$ cat src/rtl/ps2_kbd_pkg.sv
`default_nettype none
// ============================================================================
// Module      : ps2_kbd_pkg
// Description : Shared constants and types for the PS/2 keyboard matrix
//               front-end: set-2 prefix codes, modifier codes, prefix FSM
//               state encoding and the keymap result record.
// Revision    : 1.0 - initial release
// ============================================================================
package ps2_kbd_pkg;

    // Set-2 prefix and special codes
    localparam logic [7:0] PFX_E0    = 8'hE0;
    localparam logic [7:0] PFX_F0    = 8'hF0;
    localparam logic [7:0] PFX_E1    = 8'hE1;
    localparam logic [7:0] OVR_00    = 8'h00;
    localparam logic [7:0] OVR_FF    = 8'hFF;
    localparam logic [7:0] MC_ALT    = 8'h11;
    localparam logic [7:0] MC_CTRL   = 8'h14;
    localparam logic [7:0] MC_LSHIFT = 8'h12;
    localparam logic [7:0] MC_RSHIFT = 8'h59;
    localparam logic [7:0] KC_F11    = 8'h78;

    // Bytes following E1 in the Pause sequence (E1 14 77 E1 F0 14 F0 77)
    localparam logic [2:0] SKIP_LEN  = 3'd7;

    // Prefix FSM state encoding
    typedef logic [2:0] pfx_state_t;
    localparam pfx_state_t ST_IDLE   = 3'd0;
    localparam pfx_state_t ST_EXT    = 3'd1;
    localparam pfx_state_t ST_BRK    = 3'd2;
    localparam pfx_state_t ST_EXTBRK = 3'd3;
    localparam pfx_state_t ST_SKIP   = 3'd4;

    // Keymap result: matrix cell for a scancode
    typedef struct packed {
        logic       hit;
        logic [3:0] row;
        logic [2:0] col;
    } kmap_t;

    function automatic kmap_t mk(input logic [3:0] row, input logic [2:0] col);
        kmap_t m;
        m.hit = 1'b1;
        m.row = row;
        m.col = col;
        return m;
    endfunction

endpackage
`default_nettype wire

$ cat src/rtl/ps2_keymap.sv
`default_nettype none
// ============================================================================
// Module      : ps2_keymap
// Description : Combinational scancode -> matrix cell map (86RK-style 8x8
//               layout plus modifier row 8). Replace this file to retarget
//               the front-end to another machine.
// Revision    : 1.0 - initial release
// Ports       : ext  - code was preceded by E0
//               code - set-2 scancode
//               map  - {hit, row, col}; hit=0 for unmapped codes
// ============================================================================
module ps2_keymap
    import ps2_kbd_pkg::*;
(
    input  logic       ext,
    input  logic [7:0] code,
    output kmap_t      map
);

    always_comb begin
        map = '0;
        if (ext) begin
            // Extended arrows share cells with the keypad arrows
            case (code)
                8'h5A: map = mk(4'd0, 3'd2);
                8'h6B: map = mk(4'd0, 3'd4);
                8'h75: map = mk(4'd0, 3'd5);
                8'h74: map = mk(4'd0, 3'd6);
                8'h72: map = mk(4'd0, 3'd7);
                8'h14: map = mk(4'd8, 3'd1);
                8'h11: map = mk(4'd8, 3'd2);
                default: map = '0;
            endcase
        end else begin
            case (code)
                // row 0: tab, lf, cr, bs, left, up, right, down
                8'h0D: map = mk(4'd0, 3'd0);  8'h69: map = mk(4'd0, 3'd1);
                8'h5A: map = mk(4'd0, 3'd2);  8'h66: map = mk(4'd0, 3'd3);
                8'h6B: map = mk(4'd0, 3'd4);  8'h75: map = mk(4'd0, 3'd5);
                8'h74: map = mk(4'd0, 3'd6);  8'h72: map = mk(4'd0, 3'd7);
                // row 1: 0..7
                8'h45: map = mk(4'd1, 3'd0);  8'h16: map = mk(4'd1, 3'd1);
                8'h1E: map = mk(4'd1, 3'd2);  8'h26: map = mk(4'd1, 3'd3);
                8'h25: map = mk(4'd1, 3'd4);  8'h2E: map = mk(4'd1, 3'd5);
                8'h36: map = mk(4'd1, 3'd6);  8'h3D: map = mk(4'd1, 3'd7);
                // row 2: 8 9 ' ; , - . /
                8'h3E: map = mk(4'd2, 3'd0);  8'h46: map = mk(4'd2, 3'd1);
                8'h52: map = mk(4'd2, 3'd2);  8'h4C: map = mk(4'd2, 3'd3);
                8'h41: map = mk(4'd2, 3'd4);  8'h4E: map = mk(4'd2, 3'd5);
                8'h49: map = mk(4'd2, 3'd6);  8'h4A: map = mk(4'd2, 3'd7);
                // row 3: [ ] \ = space ` esc F1
                8'h54: map = mk(4'd3, 3'd0);  8'h5B: map = mk(4'd3, 3'd1);
                8'h5D: map = mk(4'd3, 3'd2);  8'h55: map = mk(4'd3, 3'd3);
                8'h29: map = mk(4'd3, 3'd4);  8'h0E: map = mk(4'd3, 3'd5);
                8'h76: map = mk(4'd3, 3'd6);  8'h05: map = mk(4'd3, 3'd7);
                // row 4: F2 A B C D E F G
                8'h06: map = mk(4'd4, 3'd0);  8'h1C: map = mk(4'd4, 3'd1);
                8'h32: map = mk(4'd4, 3'd2);  8'h21: map = mk(4'd4, 3'd3);
                8'h23: map = mk(4'd4, 3'd4);  8'h24: map = mk(4'd4, 3'd5);
                8'h2B: map = mk(4'd4, 3'd6);  8'h34: map = mk(4'd4, 3'd7);
                // row 5: H I J K L M N O
                8'h33: map = mk(4'd5, 3'd0);  8'h43: map = mk(4'd5, 3'd1);
                8'h3B: map = mk(4'd5, 3'd2);  8'h42: map = mk(4'd5, 3'd3);
                8'h4B: map = mk(4'd5, 3'd4);  8'h3A: map = mk(4'd5, 3'd5);
                8'h31: map = mk(4'd5, 3'd6);  8'h44: map = mk(4'd5, 3'd7);
                // row 6: P Q R S T U V W
                8'h4D: map = mk(4'd6, 3'd0);  8'h15: map = mk(4'd6, 3'd1);
                8'h2D: map = mk(4'd6, 3'd2);  8'h1B: map = mk(4'd6, 3'd3);
                8'h2C: map = mk(4'd6, 3'd4);  8'h3C: map = mk(4'd6, 3'd5);
                8'h2A: map = mk(4'd6, 3'd6);  8'h1D: map = mk(4'd6, 3'd7);
                // row 7: X Y Z F3 F4 F5 F6 F7
                8'h22: map = mk(4'd7, 3'd0);  8'h35: map = mk(4'd7, 3'd1);
                8'h1A: map = mk(4'd7, 3'd2);  8'h04: map = mk(4'd7, 3'd3);
                8'h0C: map = mk(4'd7, 3'd4);  8'h03: map = mk(4'd7, 3'd5);
                8'h0B: map = mk(4'd7, 3'd6);  8'h83: map = mk(4'd7, 3'd7);
                // row 8: modifiers
                8'h12: map = mk(4'd8, 3'd0);  8'h59: map = mk(4'd8, 3'd0);
                8'h14: map = mk(4'd8, 3'd1);  8'h11: map = mk(4'd8, 3'd2);
                default: map = '0;
            endcase
        end
    end

endmodule
`default_nettype wire

$ cat src/rtl/ps2_kbd_matrix.sv
`default_nettype none
// ============================================================================
// Module      : ps2_kbd_matrix
// Description : PS/2 set-2 keyboard front-end: filtered clock, frame receive
//               with watchdog, E0/F0/E1 prefix decode, keymap lookup and a
//               ROWS x COLS key matrix read by row-select vector.
// Revision    : 1.0 - initial release
// Ports       : clk, reset_n (async, active-low)
//               ps2_clk, ps2_dat - raw asynchronous PS/2 lines
//               addr      - active-high row select (SCAN_ROWS bits)
//               odata     - OR of selected rows (combinational)
//               mods      - {alt, ctrl, shift} live state
//               reset_key - registered F11 hotkey code
//               frame_err - pulse on bad frame or watchdog timeout
//               key_evt   - pulse when a mapped key changes state
// ============================================================================
module ps2_kbd_matrix
    import ps2_kbd_pkg::*;
#(
    parameter int ROWS      = 11,
    parameter int COLS      = 8,
    parameter int SCAN_ROWS = 8,
    parameter int FILT      = 4,
    parameter int TIMEOUT   = 20000
) (
    input  logic                 clk,
    input  logic                 reset_n,
    input  logic                 ps2_clk,
    input  logic                 ps2_dat,
    input  logic [SCAN_ROWS-1:0] addr,
    output logic [COLS-1:0]      odata,
    output logic [2:0]           mods,
    output logic [2:0]           reset_key,
    output logic                 frame_err,
    output logic                 key_evt
);

    localparam int FC_W = $clog2(FILT + 1);
    localparam int WD_W = $clog2(TIMEOUT + 1);

    logic            clk_s1, clk_s2, dat_s1, dat_s2;
    logic            filt_lvl;
    logic [FC_W-1:0] filt_cnt;
    logic            edge_acc;
    logic [3:0]      bit_cnt;
    logic [9:0]      shreg;
    logic [WD_W-1:0] wd_cnt;
    logic [7:0]      byte_reg;
    logic            byte_stb;
    pfx_state_t      state, nxt_state;
    logic [2:0]      skip_cnt, nxt_skip;
    logic            ev_valid, ev_make, ev_ext, overrun;
    logic            alt_l, alt_r, ctrl_l, ctrl_r, shift_l, shift_r;
    logic [COLS-1:0] keystate [ROWS];
    kmap_t           km;
    logic            frame_ok;

    // Debounced level: flips after FILT consecutive samples of the opposite
    // value. A 1->0 flip is the accepted falling edge.
    assign edge_acc = filt_lvl && !clk_s2 && (filt_cnt == FC_W'(FILT - 1));

    // Start bit sits in shreg[0], parity in shreg[9]; stop is the live bit.
    assign frame_ok = !shreg[0] && (^shreg[9:1]) && dat_s2;

    always_ff @(posedge clk or negedge reset_n) begin
        if (!reset_n) begin
            clk_s1    <= 1'b1;
            clk_s2    <= 1'b1;
            dat_s1    <= 1'b1;
            dat_s2    <= 1'b1;
            filt_lvl  <= 1'b1;
            filt_cnt  <= '0;
            bit_cnt   <= '0;
            shreg     <= '0;
            wd_cnt    <= '0;
            byte_reg  <= '0;
            byte_stb  <= 1'b0;
            frame_err <= 1'b0;
        end else begin
            clk_s1    <= ps2_clk;
            clk_s2    <= clk_s1;
            dat_s1    <= ps2_dat;
            dat_s2    <= dat_s1;
            byte_stb  <= 1'b0;
            frame_err <= 1'b0;

            if (clk_s2 == filt_lvl) begin
                filt_cnt <= '0;
            end else if (filt_cnt == FC_W'(FILT - 1)) begin
                filt_cnt <= '0;
                filt_lvl <= clk_s2;
            end else begin
                filt_cnt <= filt_cnt + 1'b1;
            end

            if (edge_acc) begin
                wd_cnt <= '0;
                if (bit_cnt == 4'd10) begin
                    bit_cnt <= '0;
                    if (frame_ok) begin
                        byte_reg <= shreg[8:1];
                        byte_stb <= 1'b1;
                    end else begin
                        frame_err <= 1'b1;
                    end
                end else begin
                    bit_cnt <= bit_cnt + 1'b1;
                    shreg   <= {dat_s2, shreg[9:1]};
                end
            end else if (bit_cnt != 4'd0) begin
                if (wd_cnt == WD_W'(TIMEOUT - 1)) begin
                    wd_cnt    <= '0;
                    bit_cnt   <= '0;
                    frame_err <= 1'b1;
                end else begin
                    wd_cnt <= wd_cnt + 1'b1;
                end
            end else begin
                wd_cnt <= '0;
            end
        end
    end

    // Prefix decode: turns each byte strobe into at most one make/break event
    always_comb begin
        nxt_state = state;
        nxt_skip  = skip_cnt;
        ev_valid  = 1'b0;
        ev_make   = 1'b0;
        ev_ext    = 1'b0;
        overrun   = 1'b0;
        if (byte_stb) begin
            case (state)
                ST_IDLE: begin
                    if (byte_reg == PFX_E0) begin
                        nxt_state = ST_EXT;
                    end else if (byte_reg == PFX_F0) begin
                        nxt_state = ST_BRK;
                    end else if (byte_reg == PFX_E1) begin
                        nxt_state = ST_SKIP;
                        nxt_skip  = SKIP_LEN;
                    end else if (byte_reg == OVR_00 || byte_reg == OVR_FF) begin
                        overrun = 1'b1;
                    end else begin
                        ev_valid = 1'b1;
                        ev_make  = 1'b1;
                    end
                end
                ST_EXT: begin
                    nxt_state = ST_IDLE;
                    if (byte_reg == PFX_F0) begin
                        nxt_state = ST_EXTBRK;
                    end else if (byte_reg != MC_LSHIFT && byte_reg != MC_RSHIFT) begin
                        ev_valid = 1'b1;
                        ev_make  = 1'b1;
                        ev_ext   = 1'b1;
                    end
                end
                ST_BRK: begin
                    nxt_state = ST_IDLE;
                    ev_valid  = 1'b1;
                end
                ST_EXTBRK: begin
                    nxt_state = ST_IDLE;
                    if (byte_reg != MC_LSHIFT && byte_reg != MC_RSHIFT) begin
                        ev_valid = 1'b1;
                        ev_ext   = 1'b1;
                    end
                end
                ST_SKIP: begin
                    nxt_skip = skip_cnt - 1'b1;
                    if (skip_cnt <= 3'd1) begin
                        nxt_state = ST_IDLE;
                        nxt_skip  = '0;
                    end
                end
                default: nxt_state = ST_IDLE;
            endcase
        end
    end

    ps2_keymap u_keymap (
        .ext  (ev_ext),
        .code (byte_reg),
        .map  (km)
    );

    assign mods = {alt_l | alt_r, ctrl_l | ctrl_r, shift_l | shift_r};

    always_ff @(posedge clk or negedge reset_n) begin
        if (!reset_n) begin
            state     <= ST_IDLE;
            skip_cnt  <= '0;
            key_evt   <= 1'b0;
            reset_key <= '0;
            alt_l     <= 1'b0;
            alt_r     <= 1'b0;
            ctrl_l    <= 1'b0;
            ctrl_r    <= 1'b0;
            shift_l   <= 1'b0;
            shift_r   <= 1'b0;
            for (int r = 0; r < ROWS; r++) begin
                keystate[r] <= '0;
            end
        end else begin
            state    <= nxt_state;
            skip_cnt <= nxt_skip;
            key_evt  <= 1'b0;
            if (overrun) begin
                for (int r = 0; r < ROWS; r++) begin
                    keystate[r] <= '0;
                end
            end
            if (ev_valid) begin
                if (km.hit && (int'(km.row) < ROWS)) begin
                    keystate[km.row][km.col] <= ev_make;
                    key_evt <= (keystate[km.row][km.col] != ev_make);
                end
                if (byte_reg == MC_ALT)    begin if (ev_ext) alt_r  <= ev_make; else alt_l  <= ev_make; end
                if (byte_reg == MC_CTRL)   begin if (ev_ext) ctrl_r <= ev_make; else ctrl_l <= ev_make; end
                if (byte_reg == MC_LSHIFT) shift_l <= ev_make;
                if (byte_reg == MC_RSHIFT) shift_r <= ev_make;
                // Hotkey code uses modifier state from before this event
                if (byte_reg == KC_F11 && !ev_ext) begin
                    reset_key <= ev_make ? {mods[2], mods[0], |mods} : 3'b000;
                end
            end
        end
    end

    always_comb begin
        odata = '0;
        for (int r = 0; r < SCAN_ROWS; r++) begin
            if (addr[r]) odata = odata | keystate[r];
        end
    end

endmodule
`default_nettype wire

$ cat config.mk
export PLATFORM = asap7
export DESIGN_NAME = ps2_kbd_matrix
export DESIGN_NICKNAME = d
export VERILOG_FILES = /design/src/rtl/ps2_kbd_pkg.sv /design/src/rtl/ps2_keymap.sv /design/src/rtl/ps2_kbd_matrix.sv
export SDC_FILE = /design/constraint.sdc
export NUM_CORES = 1
export LEC_CHECK = 0
export ABC_AREA = 1
export BUFFER_PORTS_ARGS = -buffer_cell BUFx2_ASAP7_75t_R
export CAP_MARGIN = 20
export CORE_ASPECT_RATIO = 0.9
export CORE_MARGIN = 2
export CORE_UTILIZATION = 50
export CORNER = BC
export CTS_BUF_LIST = BUFx8_ASAP7_75t_R BUFx16f_ASAP7_75t_R
export DETAILED_ROUTE_END_ITERATION = 12
export PLACE_DENSITY = 0.68
export SYNTH_ARGS = -nofsm -noshare
export SYNTH_HDL_FRONTEND = slang
export SYNTH_SLANG_ARGS = --single-unit
$ cat constraint.sdc
# times in ps, capacitances in fF
create_clock -name clk -period 570 [get_ports clk]
set_input_delay 57 -clock clk [delete_from_list [all_inputs] [get_ports clk]]
set_output_delay 57 -clock clk [all_outputs]
set_load 1 [all_outputs]
==> flow_summary.yaml <==
status:
  outcome: "complete, no violations"
synthesis:
  synth_seq_cells: 151
  syn_area_per_cell_um2: 0.121
  yosysUniqueCellTypes: 44
  ys_seq_area_frac: 0.339
  synth_area_leaders: "DFFASRHQNx1 34%, NAND2x1 8.8%, NOR2x1 7.8%"
  yosysTopAreaCellShare: 0.339
  syn_inst: 1396
  yosys_most_used_dff: "DFFASRHQNx1"
  yosys.area.top_type: "DFFASRHQNx1"
  syn_area_um2: 169
  synthArstFlopShare: 1.00
  synth_warnings: 1
placement:
  gp_congestion: 0.581
  place_ws_ps: 116
  portBuffers: 27
  hpwl_um: 2730
global_routing:
  grt_max_degree: 81
  grt_pass1_vias: 11142
  grt.total_usage: 0.0930
  grt_pass1_wl_um: 6030
  grt.overflow.total: 0
timing:
  rsz0062_at_grt: "no"
  slew_viol_final: 0
  worst_slew_pin_slew_ps: 146
  period_share: 0.824
  finalCriticalPeriod_ps: 470
  timing.final.ws_setup_ps: 100
  tns_ps: 0
  fin_skew_ps: 6.10
  relSlewSlack: 0.543
  maxClockFrequency_ghz: 2.13
  setup_violations: 0
  hold_viol: 0
setup_path:
  endpoint_kind: "register"
  crit_type: "reg2reg"
  worstPathMaxFanout: 14
  arrival_ps: 513
  critPathRequiredTime_ps: 614
  critPathBufInv: 3
  crit_path_start_kind: "register"
  cp_top_family: "simple AND/OR/NAND/NOR gates"
  worstPathCellList: "NAND2x1 > NOR2x1 > NAND2x1 > OAI21x1 > NOR2x2 > NAND2x2 > OR4x1 > OAI21x1 > BUFx3 > INVx2 > NAND2x2 > INVx1 > OAI21x1 > NAND2x1 > NOR2x1 > NAND3x1 > AOI21x1"
  max_stage_delay_ps: 86
  slowest_stage: "DFFASRHQNx1"
layout:
  reg_top3: "keystate: 88 flops, wd_cnt: 15 flops, shreg: 10 flops"
  final_common_cell: "INVx1"
  nets: 1561
  antennaDiodeCount: 0
  area_growth_pct: 8.87
  regMostFlops: "keystate"
  largest_reg_flops: 88
  final_cell_mix: "207 x INVx1, 170 x NAND2x1, 151 x DFFASRHQNx1, 151 x TIEHIx1, 150 x NOR2x1"
  drive_above_1_share: 0.185
detailed_routing:
  drt-total-wl_um: 3890
  drc_errors: 0
  via_per_inst: 7.51
  ant_nets: 0
  drtPass1Iterations: 4
  via_count: 12666
  wl_per_cell_um: 2.31
  drtIter0Drc: 324
die:
  ios: 28
  die_w_um: 23.4
  core_um2: 328
  die_area_um2: 501
  initial_core_util: 0.515
  fp-row-count: 63
  dieHeight_um: 21.4
clocking:
  path_clk_slew_ps: 11
  htreeDepth: 4
  clock-sinks: 151
  clock_path_buffers: 2
  cts_tree: "done"
  clock-root-buffer: "BUFx8"
  cts_made_buffers: 17
  clock_latency_ps: 62
  cts.repair.resized: 0
pwr:
  leakagePower_nw: 106
  irDropWorstVdd_v: 0.00314
  pwr_density_cell_nw_per_um2: 4500
job:
  maxCapViolations: 0
hold_path:
  hp-class: "in2reg"
[final timing paths]
kind / startpoint / end / slack (ps) / cells after the start
min in group asynchronous: reset_n / shreg[2] / 13 / 2
worst min-delay path: ps2_dat / dat_s1 / 8 / 2
max in group asynchronous: reset_n / keystate[20] / 466 / 3
worst max-delay path: byte_reg[1] / key_evt / 100 / 17
worst min register to register: clk_s1 / clk_s2 / 30 / 1
worst max register to register: byte_reg[1] / key_evt / 100 / 17
[logic make-up after synthesis]
group,Yosys count,share of synthesized area
XOR/XNOR,12,0.0114
buffers and inverters,288,0.0945
AO/OA/AOI/OAI,394,0.252
flip-flops,151,0.339
AND/OR/NAND/NOR,550,0.303
other,1,0.000259
[layer usage]
metal | track usage | up-vias | routed length, um
M1 | - | 4702 | -
M6 | 0 | 0 | 0
M3 | 0.184 | 865 | 1890
M2 | 0.223 | 7019 | 1470
M5 | 0.0178 | 2 | 71
M7 | 0 | - | 0
M4 | 0.0271 | 78 | 459
[per-stage QoR]
stage / util / cell area (um2) / power [W] / instances / hold slack (ps)
finish: 0.561 / 184 / 0.000828 / 1687 / 7.71
global route: 0.561 / 184 / 0.000853 / 1687 / 3.27
CTS: 0.561 / 184 / 0.000833 / 1687 / 4.30
detailed placement: 0.541 / 177 / 0.000362 / 1653 / 32.2
global placement: 0.540 / 177 / 0.000360 / 1652 / 32.8
floorplan: - / 175 / 0.000343 / 1546 / 30.8
[timing repair]
action	4_1_cts	5_1_grt
endpoints found under the hold margin	4	0
setup buffers	0	0
hold buffers	3	0
[final cells by class]
| type | instances | area, um2 |
|---|---|---|
| clock inverter | 14 | 1.05 |
| multi-input combinational | 956 | 95.7 |
| fill | 1794 | 144 |
| inverter | 227 | 10.3 |
| tie | 151 | 6.60 |
| clock buffer | 17 | 5.31 |
| tap | 126 | 3.67 |
| timing repair buffer | 45 | 4.04 |
| sequential | 151 | 57.2 |
[worst register-to-register path, stage delays in order, from the launching register on]
cell	delay (ps)
DFFASRHQNx1	86
NAND2x1	53
NOR2x1	26
NAND2x1	24
OAI21x1	20
NOR2x2	14
NAND2x2	19
OR4x1	34
OAI21x1	7
BUFx3	28
INVx2	33
NAND2x2	37
INVx1	24
OAI21x1	10
NAND2x1	9
NOR2x1	10
NAND3x1	8
AOI21x1	10
[where the power goes]
| group | internal (W) | switching (W) | total [W] |
|---|---|---|---|
| Combinational | 0.0000389 | 0.0000567 | 0.0000957 |
| Clock | 0.000279 | 0.000191 | 0.000471 |
| Sequential | 0.000249 | 0.0000127 | 0.000262 |
| Total | 0.000568 | 0.000261 | 0.000828 |
[synthesized netlist by cell type (all sizes together) (7+ instances only)]
master     count
NOR2         158
NOR3           7
DFFASRHQN    151
OA211         46
AND2          94
OA21          15
AOI21         79
AND3          76
AO22          30
NAND3         11
AO21         140
INV          227
XOR2          10
OAI21         68
OR4            8
NAND2        177
BUF           61
No activity file was read; power rests on OpenSTA's default activity.
